$ cat src/rtl/spi_mstr_arb.sv
// Round-robin arbiter / transaction sequencer sharing one SPI master among
// up to four requesters.
//   clk, rst           : system clock, synchronous active-high reset
//   req/req_data/...   : per-requester level request, 16-bit word, frame
//                        width (1 = 8-bit) and edge select
//   ack / err          : one-cycle completion / timeout pulse to served requester
//   busy, cur_id       : arbiter not idle, index of requester being served
//   mstr_*             : start strobe and frame setup to SPI master; done back
module spi_mstr_arb #(
    parameter int unsigned NREQ       = 4,
    parameter int unsigned GAP_CYCLES = 8,
    parameter int unsigned TIMEOUT    = 4095
) (
    input  logic                 clk,
    input  logic                 rst,
    input  logic [NREQ-1:0]      req,
    input  logic [16*NREQ-1:0]   req_data,
    input  logic [NREQ-1:0]      req_width8,
    input  logic [NREQ-1:0]      req_pos_edge,
    output logic [NREQ-1:0]      ack,
    output logic [NREQ-1:0]      err,
    output logic                 busy,
    output logic [1:0]           cur_id,
    output logic                 mstr_wrt,
    output logic [15:0]          mstr_data_out,
    output logic                 mstr_width8,
    output logic                 mstr_pos_edge,
    input  logic                 mstr_done
);

    localparam int unsigned WD_W  = 12;
    localparam int unsigned GAP_W = (GAP_CYCLES > 1) ? $clog2(GAP_CYCLES) : 1;

    typedef enum logic [1:0] {
        S_IDLE,
        S_ISSUE,
        S_BUSY,
        S_GAP
    } state_t;

    state_t            state, state_d;
    logic [1:0]        last, last_d;
    logic [1:0]        cur_id_d;
    logic [15:0]       data_d;
    logic              w8_d, pos_d, wrt_d, busy_d;
    logic [NREQ-1:0]   ack_d, err_d;
    logic [WD_W-1:0]   wdog, wdog_d, wdog_inc;
    logic [GAP_W-1:0]  gap_cnt, gap_d;
    logic              done_q, done_rise, gap_last;

    // winner of the rotating search and its request payload
    logic              win_found;
    logic [1:0]        win_id, idx;
    logic [15:0]       win_data;
    logic              win_w8, win_pos;
    logic [NREQ-1:0]   cur_oh;

    // done is edge-detected in every state so a level held across IDLE cannot fire late
    assign done_rise = mstr_done & ~done_q;
    assign wdog_inc  = wdog + WD_W'(1);
    assign gap_last  = (32'(gap_cnt) + 32'd1) >= GAP_CYCLES;

    // first set request searching upward from last+1 with wrap
    always_comb begin
        win_found = 1'b0;
        win_id    = last;
        win_data  = '0;
        win_w8    = 1'b0;
        win_pos   = 1'b0;
        idx       = '0;
        for (int unsigned off = 1; off <= NREQ; off++) begin
            idx = 2'((32'(last) + off) % NREQ);
            for (int unsigned k = 0; k < NREQ; k++) begin
                if (!win_found && (idx == 2'(k)) && req[k]) begin
                    win_found = 1'b1;
                    win_id    = 2'(k);
                    win_data  = req_data[16*k +: 16];
                    win_w8    = req_width8[k];
                    win_pos   = req_pos_edge[k];
                end
            end
        end
    end

    // one-hot of the requester being served, for ack/err
    always_comb begin
        cur_oh = '0;
        for (int unsigned k = 0; k < NREQ; k++) begin
            cur_oh[k] = (cur_id == 2'(k));
        end
    end

    // next-state and next-output logic
    always_comb begin
        state_d  = state;
        last_d   = last;
        cur_id_d = cur_id;
        data_d   = mstr_data_out;
        w8_d     = mstr_width8;
        pos_d    = mstr_pos_edge;
        wrt_d    = 1'b0;
        ack_d    = '0;
        err_d    = '0;
        wdog_d   = wdog;
        gap_d    = gap_cnt;

        case (state)
            S_IDLE: begin
                if (win_found) begin
                    state_d  = S_ISSUE;
                    cur_id_d = win_id;
                    data_d   = win_data;
                    w8_d     = win_w8;
                    pos_d    = win_pos;
                    wrt_d    = 1'b1;
                end
            end
            S_ISSUE: begin
                wdog_d  = '0;
                state_d = S_BUSY;
            end
            S_BUSY: begin
                wdog_d = wdog_inc;
                // done has priority over a watchdog expiring in the same cycle
                if (done_rise) begin
                    ack_d   = cur_oh;
                    last_d  = cur_id;
                    gap_d   = '0;
                    state_d = (GAP_CYCLES == 0) ? S_IDLE : S_GAP;
                end else if (wdog_inc == WD_W'(TIMEOUT)) begin
                    err_d   = cur_oh;
                    last_d  = cur_id;
                    gap_d   = '0;
                    state_d = (GAP_CYCLES == 0) ? S_IDLE : S_GAP;
                end
            end
            S_GAP: begin
                if (gap_last) begin
                    state_d = S_IDLE;
                end else begin
                    gap_d = gap_cnt + GAP_W'(1);
                end
            end
            default: state_d = S_IDLE;
        endcase

        busy_d = (state_d != S_IDLE);
    end

    // state and registered outputs
    always_ff @(posedge clk) begin
        if (rst) begin
            state         <= S_IDLE;
            last          <= 2'(NREQ - 1);
            cur_id        <= '0;
            mstr_data_out <= '0;
            mstr_width8   <= 1'b0;
            mstr_pos_edge <= 1'b0;
            mstr_wrt      <= 1'b0;
            ack           <= '0;
            err           <= '0;
            busy          <= 1'b0;
            wdog          <= '0;
            gap_cnt       <= '0;
            done_q        <= 1'b0;
        end else begin
            state         <= state_d;
            last          <= last_d;
            cur_id        <= cur_id_d;
            mstr_data_out <= data_d;
            mstr_width8   <= w8_d;
            mstr_pos_edge <= pos_d;
            mstr_wrt      <= wrt_d;
            ack           <= ack_d;
            err           <= err_d;
            busy          <= busy_d;
            wdog          <= wdog_d;
            gap_cnt       <= gap_d;
            done_q        <= mstr_done;
        end
    end

endmodule
$ cat config.mk
export PLATFORM = asap7
export DESIGN_NAME = spi_mstr_arb
export DESIGN_NICKNAME = d
export VERILOG_FILES = /design/src/rtl/spi_mstr_arb.sv
export SDC_FILE = /design/constraint.sdc
export NUM_CORES = 1
export LEC_CHECK = 0
export BUFFER_PORTS_ARGS = -buffer_cell BUFx4_ASAP7_75t_R
export CORE_MARGIN = 2
export CORE_UTILIZATION = 49
export CORNER = WC
export CTS_BUF_LIST = BUFx4_ASAP7_75t_R BUFx8_ASAP7_75t_R BUFx16f_ASAP7_75t_R
export DETAILED_ROUTE_END_ITERATION = 8
export PLACE_DENSITY = 0.79
export RECOVER_POWER = 25
export SYNTH_ARGS = -nofsm -noshare
export SYNTH_HDL_FRONTEND = slang
export SYNTH_SLANG_ARGS = --single-unit
$ cat constraint.sdc
# times in ps, capacitances in fF
create_clock -name clk -period 380 [get_ports clk]
set_input_delay 38 -clock clk [delete_from_list [all_inputs] [get_ports clk]]
set_output_delay 38 -clock clk [all_outputs]
set_load 10 [all_outputs]
==> results.md, run 1 <==
* Status: complete, but fails checks
* Max VDD drop at 2.447 mV
* Leak at 920.0 nW
* Cts bufs inserted at 5
* DIE HEIGHT at 14.02 microns
* Crit path arrival time at 470 ps
* Total Routed Length at 1.403 mm
* Post-Place Worst Slack at -19.91 ps
* Final global-route overflow total at 0
* Commonest non-fill, non-tap cell in the layout: BUFx4
* CTS Buffer Depth at 2
* Slew margin rel. at 62.60%
* Initial core utilization at 50.95%
* Seq/Total Area, Yosys at 29.63%
* Via density at 7.278
* Setup-failing EPs final at 15
* Synth async-reset ratio at 0%
* Largest net degree at the start of global routing at 25
* Final #Nets at 642
* Final Worst Setup Slack at -15.51 ps
* Worst hold stages at 3
* Max Slew Vio Count at 0
* Worst skew pair latency at 88 ps
* Netlist cell types at 32
* Die X at 14.02 microns
* Synthesized flop and latch total at 50
* Final non-filler cell total at 636
* Worst setup EP type: flip-flop
* DR iter-0 viols at 133
* Fmax at 2.528 GHz
* FF-to-FF End: wdog[6]
* Setup Skew at 7.769 ps
* DRT antenna net count at 0
* PortBufs at 108
* H-tree Lvls at 2
* Worst Hold End: mstr_data_out[10]
* Most frequent cells in the layout: BUFx4 (106), BUFx2 (54), INVx1 (52), DFFHQNx1 (50), OA21x2 (44)
* Core area at 96.58 sq um
* FF-to-FF setup slack at -16 ps
* Gpl congestion at 0.5770
* Setup CP Type: reg -> reg
* DP Area at 63.54 sq um
* Hold_sp: req_data[42]
* Pre-antenna DRT Iters at 4
* Reg2Reg Launch Point: wdog[4]
* Fraction of final layout cells sized beyond drive strength 1 at 51.06%
* Fin crit share at 104.1%
* DPL Wire Length at 1.060 mm
* Cell count after synthesis at 418
* Slew @ Worst Pin at 119.7 ps
* Area growth from synthesis to layout at 36.18%
* Pwr Total at 384.8 uW
* Final hold violations at 0
* Slowest cell delay on critical path at 90 ps
* Number of max-cap violations at 0
* Row cnt at 36
* Worst hold slack at 3.769 ps
* Failing checks: negative setup slack
* RSZ-0062 raised after global routing: yes
* Top_reg_cell synth: DFFHQNx1
* Post-Syn Area at 49.21 sq um
* Worst-path clk slew at 51 ps
* Vias in the first global route at 4325
* Ant. Diodes at 0
* GRT Total Usage at 8.185%
* CP Cell Sequence: OR4x2 -> BUFx2 -> OR5x2 -> OAI21x1 -> AO32x1 -> AND2x2
* Via Count at 4629
* Crit Path Max Fanout at 3
* Die area at 196.6 sq um
* Worst setup SP type: flip-flop
* Required time of the critical path at 454 ps
* HP Class: in -> reg
* Post-route DRC at 0
* CTS tree: built
* YS warnings at 1
* Syn Area/Cell at 0.1177 sq um
* CP bufs+invs at 1
* Power per cell area at 5742 mW/mm^2
* I/O Pins at 109
* Syn Nets at 497
* Depth of the worst register-to-register path at 6
* Minimum clock period at 395.5 ps
* CP max stage cell: DFFHQNx1
* Post-route cell area at 67.01 sq um
* First-pass GRT wire length at 2.127 mm
* Inst Count DP at 606
* Clk sinks at 50
* Clock root buffer: BUFx4
* Wire per inst at 2.206 microns
* Crit-path leading delay family: simple AND/OR/NAND/NOR gates
==> power by group <==
part / switching (mW) / internal [mW]
combinational: 0.0919 / 0.0772
clock: 0.0460 / 0.0239
sequential: 0.00624 / 0.139
==> timing repair <==
action | CTS | global route
setup buffers | 5 | 5
gates resized for setup | 10 | 21
endpoints found under the setup margin | 28 | 32
hold buffers | 6 | 2
hold endpoints to repair | 8 | 2
gates cloned | 2 | 2
pin swaps | 6 | 24
==> per-stage QoR <==
stage	utilization [%]	setup TNS [ps]
6_report	69.38	-99.84
5_1_grt	69.38	-278.5
4_1_cts	68.13	-86.56
3_5_place_dp	65.79	-268.8
3_3_place_gp	65.79	-152.6
2_1_floorplan	-	-210.7
==> synthesized netlist by cell type (all sizes together), types with 6 or more instances <==
master  count  area (sq um)
OR4        12         1.268
AND4        7        0.7144
AO32       26         3.033
OA21       44         4.491
INV        55         2.406
AOI21       6        0.6998
OR3        18         1.575
AO221      13         1.895
BUF        38         2.974
OR5         8        0.9623
DFFHQN     50         14.58
AO21       22         1.925
NOR2       13         1.137
AND2       24         2.100
OAI21       7        0.8165
NAND2      13         1.196
OA211       8        0.9331
AND3       24         2.100
==> worst max-delay path by stage <==
stage | startpoint | to | slack, ps | depth (start not counted)
floorplan | wdog[4] | wdog[9] | -32 | 5
global placement | last[0] | mstr_data_out[3] | -11 | 6
detailed placement | last[0] | mstr_data_out[15] | -20 | 6
CTS | wdog[4] | wdog[6] | -15 | 6
global route | wdog[4] | wdog[8] | -25 | 6
finish | wdog[4] | wdog[6] | -16 | 6
==> final cells by class <==
class / count / area (sq um)
fillers: 515 / 29.57
repair buffers: 174 / 16.75
clock inverters: 3 / 0.5249
multi-input cells: 277 / 30.03
flip-flops and latches: 50 / 14.58
clock buffers: 5 / 0.5103
inverters: 55 / 2.508
well taps: 72 / 2.100
==> routing by layer <==
layer,global-route usage [%],wire length (microns)
M3,15.72,614
M2,17.10,470
M4,3.340,195
M5,3.686,115
M7,0.3231,6
M6,0,0
==> kinds of logic after synthesis <==
logic type	after synthesis	synth area share [%]
xor gates and xnor gates	3	0.9778
AOI/OAI and AO/OA	147	34.87
DFF	50	29.63
and+or+nand+nor	125	23.59
buffers and inverters	93	10.93
==> registers in the layout, indices dropped and copies added, names as in the netlist <==
register       count
wdog              12
mstr_wrt           1
cur_id             2
ack                4
mstr_pos_edge      1
mstr_data_out     16
busy               1
done_q             1
gap_cnt            3
last               2
mstr_width8        1
err                4
state              2
==> tightest hold or removal path, stage by stage <==
cell and delay [ps]:
BUFx4 34, AOI211x1 22, AOI221x1 22
Note: power is estimated with default switching activity, not from simulation.
==> inputs of run 2 (changes only) <==
- ABC_AREA: unset -> 1
- CORE_UTILIZATION: 49 -> 50
==> results.md, run 2 <==
* Initial core utilization at 51.46%
* M4 GRT Util at 2.189%
* Final non-filler cell total at 840
* Pre-antenna DRT Iters at 4
* I/O Pins at 109
* Post-route cell area at 85.15 sq um
* Status: complete, but fails checks
* Adder-Cell Fraction of Synth Area at 0%
* Power share of the clock group at 8.0%
* Core area at 117.8 sq um
* Final #Nets at 838
* Fmax at 1.738 GHz
* Row cnt at 40
* GRT Total Usage at 8.547%
* Area growth from synthesis to layout at 40.45%
* Pwr Total at 796.1 uW
* Required time of the critical path at 444 ps
* GR M3 Demand/Resource at 19.08%
* M2 WL at 542 microns
* Routed wl M4 at 124 microns
* HP Class: in -> reg
* Post-route DRC at 0
* Synth area leaders: DFFHQNx1 (24%), AOI21x1 (9.2%), OAI21x1 (8.3%)
* DRT antenna net count at 0
* Minimum clock period at 575.5 ps
* Number of max-cap violations at 0
* Power per cell area at 9350 mW/mm^2
* Total Routed Length at 1.597 mm
* Final Worst Setup Slack at -195.5 ps
* YS warnings at 1
* Sw Ratio at 47.87%
* Combinational fraction of design power at 67.3%
* Yosys top cell area share at 24.05%
* Slowest cell delay on critical path at 87 ps
* Setup-failing EPs final at 35
* Die X at 15.01 microns
* Die area at 225.3 sq um
* Top_reg_cell synth: DFFHQNx1
* Syn Nets at 602
* Clock root buffer: BUFx4
* Max Slew Vio Count at 0
* Slew @ Worst Pin at 134.9 ps
* PortBufs at 108
* Register share of total power at 24.7%
* Final global-route overflow total at 0
* Internal power at 413.9 uW
* Via density at 6.385
* Slew margin rel. at 57.84%
* Synth async-reset ratio at 0%
* Worst setup EP type: flip-flop
* Cell taking the most area after synthesis: DFFHQNx1
* Setup Skew at 6.699 ps
* Top Registers: mstr_data_out (16), wdog (12)
* H-tree Lvls at 2
* Setup CP Type: reg -> reg
* Netlist cell types at 36
* Post-synthesis xor/xnor area fraction at 1.058%
* Most frequent cells in the layout: BUFx2 (115), BUFx4 (105), INVx1 (94), DFFHQNx1 (50), AOI21x1 (48)
* CP bufs+invs at 5
* Fin crit share at 151.4%
* Worst setup SP type: flip-flop
* Fraction of final layout cells sized beyond drive strength 1 at 43.82%
* Compound-Gate Fraction of Synth Area at 29.12%
* Cell count after synthesis at 523
* CP Cell Sequence: BUFx6f -> INVx8 -> NAND2x2 -> AO21x1 -> INVx2 -> NOR3x2 -> AOI21x1 -> NAND3x2 -> NOR3x2 -> NAND3x2 -> NOR2x2 -> AOI21x1 -> BUFx6f -> INVx2 -> AO21x1 -> AOI21x1
* Inst Count DP at 787
* Worst-path clk slew at 45 ps
* Crit path arrival time at 640 ps
* M3 routed WL at 830 microns
* CTS tree: built
* Via Count at 5363
* Synthesized flop and latch total at 50
* Largest net degree at the start of global routing at 17
* CP max stage cell: DFFHQNx1
* First-pass GRT wire length at 2.583 mm
* DPL Wire Length at 1.319 mm
* Largest family of logic cells by synthesized area: simple AND/OR/NAND/NOR gates
* Wire per inst at 1.901 microns
* Syn Area/Cell at 0.1159 sq um
* Leak at 1128 nW
* RSZ-0062 raised after global routing: yes
* Crit-path leading delay family: simple AND/OR/NAND/NOR gates
* Most frequent cell after synthesis: INVx1
* Crit Path Max Fanout at 6
* Simple-gate share of the synthesized area at 34.22%
* Max reg flops at 16
* Commonest non-fill, non-tap cell in the layout: BUFx2
* Grt M2 use at 16.67%
* Failing checks: negative setup slack
* Ant. Diodes at 0
* Most used cell, CP: AOI21x1
* Worst skew pair latency at 87 ps
* CTS Buffer Depth at 2
* DIE HEIGHT at 15.01 microns
* Reg with most FFs: mstr_data_out
* Final hold violations at 0
* Global route hottest layer: M3
* Gpl congestion at 0.5375
* Max VDD drop at 7.307 mV
* P_sw at 381.1 uW
* Post-Syn Area at 60.62 sq um
* Commonest cells post-synth: INVx1 (96), DFFHQNx1 (50), AOI21x1 (48)
* Vias in the first global route at 5340
* Cts bufs inserted at 5
* DR iter-0 viols at 81
* DP Area at 80.34 sq um
* Clk sinks at 50
* Seq/Total Area, Yosys at 24.05%
run 2: cell count changes after synthesis, sizes merged, moves of 12 or more:
cell,change
NOR3,+22
NOR2,+24
OAI21,+36
OR3,-15
NAND3,+23
AOI21,+42
OA21,-38
BUF,-12
INV,+46
AO32,-25
NAND2,+35
run 2: layer usage:
layer	share of wire, %	up-vias
M7	0.25	-
M6	0	2
M5	5.9	2
M4	7.8	78
M3	52	282
M2	34	2820
M1	-	2179
run 2: area by class of cell:
type | count | area [sq um]
sequential | 50 | 14.58
timing repair inverter | 2 | 0.1312
tap | 80 | 2.333
inverter | 101 | 4.695
fill | 598 | 32.66
timing repair buffer | 253 | 22.93
multi-input combinational | 346 | 39.72
clock inverter | 3 | 0.2479
clock buffer | 5 | 0.5103
run 2: power groups by stage:
| stage | sequential, mW | combinational (mW) | clock (mW) |
|---|---|---|---|
| after global placement | 0.206 | 0.493 | 0 |
| after global routing | 0.199 | 0.559 | 0.0676 |
| after detailed placement | 0.206 | 0.499 | 0 |
| final | 0.196 | 0.536 | 0.0641 |
| after CTS | 0.196 | 0.533 | 0.0644 |
| after floorplan | 0.199 | 0.375 | 0 |
run 2: kinds of logic after synthesis:
family | after synthesis
xor+xnor | 4
simple gates | 187
flops | 50
compound gates | 155
buf+inv | 127
run 2: worst register-to-register path: cells and delay by family, from the launching register on:
kind / cells / stage delay (ps)
DFF: 1 / 87
and+or+nand+nor: 6 / 174
AOI/OAI and AO/OA: 5 / 154
buffers and inverters: 5 / 139
run 2: metrics by stage:
step           hold WS (ps)  setup TNS, ps  worst slack, ps  utilization (%)
4_1_cts               8.871          -5634           -191.7            72.01
3_3_place_gp          83.97          -5469           -189.0            68.19
2_1_floorplan         41.36          -7793           -289.4                -
3_5_place_dp          84.67          -5894           -204.5            68.19
6_report              10.47          -5748           -195.5            72.28
5_1_grt               9.544          -6528           -225.9            72.28
run 2: timing repair:
action | 4_1_cts | 5_1_grt
gates resized for setup | 28 | 4
hold buffers | 22 | 0
endpoints found under the hold margin | 19 | 0
setup buffers | 14 | 8
endpoints found under the setup margin | 38 | 36
cloned | 2 | 0
pin swaps | 20 | 3
run 2: worst paths after layout:
kind / start / slack (ps) / cells past startpoint / endpoint
setup reg to reg: last[1] / -195 / 16 / mstr_data_out[7]
setup / recovery: last[1] / -195 / 16 / mstr_data_out[7]
hold reg to reg: mstr_data_out[7] / 99 / 2 / mstr_data_out[7]
hold / removal: rst / 10 / 3 / mstr_pos_edge
==> inputs of run 3 (changes only) <==
- CORE_ASPECT_RATIO: unset -> 0.8
==> results.md, run 3 (same netlist as run 2, synthesis figures left out) <==
* Row cnt at 35
* Minimum clock period at 584.3 ps
* CP max stage cell: DFFHQNx1
* Failing checks: negative setup slack
* Fraction of final layout cells sized beyond drive strength 1 at 41.22%
* Commonest non-fill, non-tap cell in the layout: BUFx4
* Fin crit share at 153.8%
* Fmax at 1.711 GHz
* Die X at 16.31 microns
* Leak at 1081 nW
* Max Slew Vio Count at 0
* Clock root buffer: BUFx4
* CTS Buffer Depth at 2
* CTS tree: built
* DIE HEIGHT at 13.85 microns
* Via density at 6.547
* Max reg flops at 16
* Final hold violations at 0
* Crit Path Max Fanout at 7
* GRT Total Usage at 8.364%
* Gpl congestion at 0.5889
* Final #Nets at 813
* FF-to-FF setup slack at -204 ps
* Crit path arrival time at 649 ps
* First-pass GRT wire length at 2.496 mm
* Die area at 225.9 sq um
* Final global-route overflow total at 0
* Vias in the first global route at 5018
* Ant. Diodes at 0
* Worst setup EP type: flip-flop
* CP Cell Sequence: BUFx6f -> NOR2x2 -> NAND2x2 -> NAND2x2 -> NOR2x2 -> BUFx2 -> NAND3x1 -> OAI21x1 -> NOR3x1 -> NAND3x1 -> OAI21x1 -> BUFx6f -> OAI21x1 -> OAI21x1 -> NOR3x1 -> AOI21x1
* Worst skew pair latency at 85 ps
* RSZ-0062 raised after global routing: yes
* Top Registers: mstr_data_out (16), wdog (12)
* Number of max-cap violations at 0
* Required time of the critical path at 445 ps
* Area growth from synthesis to layout at 35.83%
* Reg with most FFs: mstr_data_out
* Wire per inst at 1.942 microns
* Hold_sp: rst
* Slowest cell delay on critical path at 86 ps
* Worst hold slack at 4.018 ps
* Status: complete, but fails checks
* Setup CP Type: reg -> reg
* Reg2Reg Launch Point: last[1]
* DR iter-0 viols at 77
* Cts bufs inserted at 5
* Largest net degree at the start of global routing at 27
* Power per cell area at 9286 mW/mm^2
* Most frequent cells in the layout: BUFx4 (104), BUFx2 (102), INVx1 (92), DFFHQNx1 (49), AOI21x1 (48)
* Final Worst Setup Slack at -204.3 ps
* TNS Setup at -5794 ps
* Setup Skew at 5.734 ps
* Via Count at 5270
* Pwr Total at 764.7 uW
* DPL Wire Length at 1.310 mm
* Most used cell, CP: OAI21x1
* Slew margin rel. at 58.23%
* Core area at 115.8 sq um
* DRT antenna net count at 0
* Max VDD drop at 3.267 mV
* Initial core utilization at 52.34%
* Crit. Startpoint: last[1]
* H-tree Lvls at 2
* Crit-path leading delay family: simple AND/OR/NAND/NOR gates
* CP bufs+invs at 3
* Post-route DRC at 0
* I/O Pins at 109
* Setup-failing EPs final at 35
* Slew @ Worst Pin at 133.7 ps
* Total Routed Length at 1.563 mm
* Clk sinks at 50
* PortBufs at 108
* Worst setup SP type: flip-flop
* Worst-path clk slew at 42 ps
* Pre-antenna DRT Iters at 4
* HP Class: in -> reg
-- run 3: changes by cell type in the layout (fill, tap and decap cells not counted), moves of 2 or more --
cell | before | now
BUFx2 | 115 | 102
BUFx3 | 20 | 13
NOR2x1 | 27 | 31
NOR2x2 | 10 | 6
AND3x2 | 2 | 0
BUFx6f | 17 | 15
INVx1 | 94 | 92
INVx2 | 7 | 9
-- run 3: final cells by class --
| class | count | area [sq um] |
|---|---|---|
| multi-input combinational | 346 | 39.37 |
| fill | 588 | 33.49 |
| timing repair buffer | 230 | 20.98 |
| sequential | 50 | 14.59 |
| inverter | 101 | 4.666 |
| tap | 70 | 2.041 |
| clock buffer | 5 | 0.5103 |
| clock inverter | 3 | 0.1895 |
-- run 3: worst register-to-register path, stage delays in order (launching register included) --
cell      delay (ps)
DFFHQNx1          86
BUFx6f            41
NOR2x2            23
NAND2x2           24
NAND2x2           27
NOR2x2            22
BUFx2             35
NAND3x1           25
OAI21x1           29
NOR3x1            37
NAND3x1           32
OAI21x1           46
BUFx6f            47
OAI21x1           22
OAI21x1           23
NOR3x1            25
AOI21x1           21
-- run 3: worst paths after layout --
path	to	cells past startpoint
max	mstr_data_out[1]	16
min	mstr_data_out[5]	3
max reg2reg	mstr_data_out[1]	16
min reg2reg	mstr_data_out[15]	2
-- run 3: layer usage --
metal	GRT usage [%]	wire length, microns	vias to the layer above
M2	18.86	565	2720
M6	0	0	0
M1	-	-	2129
M4	3.893	233	61
M7	0	0	-
M3	15.83	703	358
M5	2.304	61	2
-- run 3: timing repair --
item,CTS,global route
gates resized for setup,9,6
endpoints found under the setup margin,37,38
setup buffers,5,1
cloned,0,1
pin swaps,10,6
hold buffers,22,0
endpoints found under the hold margin,17,0
-- run 3: where the power goes --
part	internal [mW]	total, mW	switching [mW]
Combinational	0.196	0.503	0.307
Clock	0.0207	0.0603	0.0396
Sequential	0.178	0.201	0.0228
Total	0.395	0.765	0.369
-- run 3: stage by stage --
stage,cells,area [sq um],utilization [%],setup slack (ps)
after floorplan,523,60.83,-,-289.4
after global placement,768,79.30,68.46,-190.4
after detailed placement,768,79.30,68.46,-199.7
after CTS,803,82.20,70.96,-201.0
after global routing,805,82.35,71.09,-225.4
final,805,82.35,71.09,-204.3
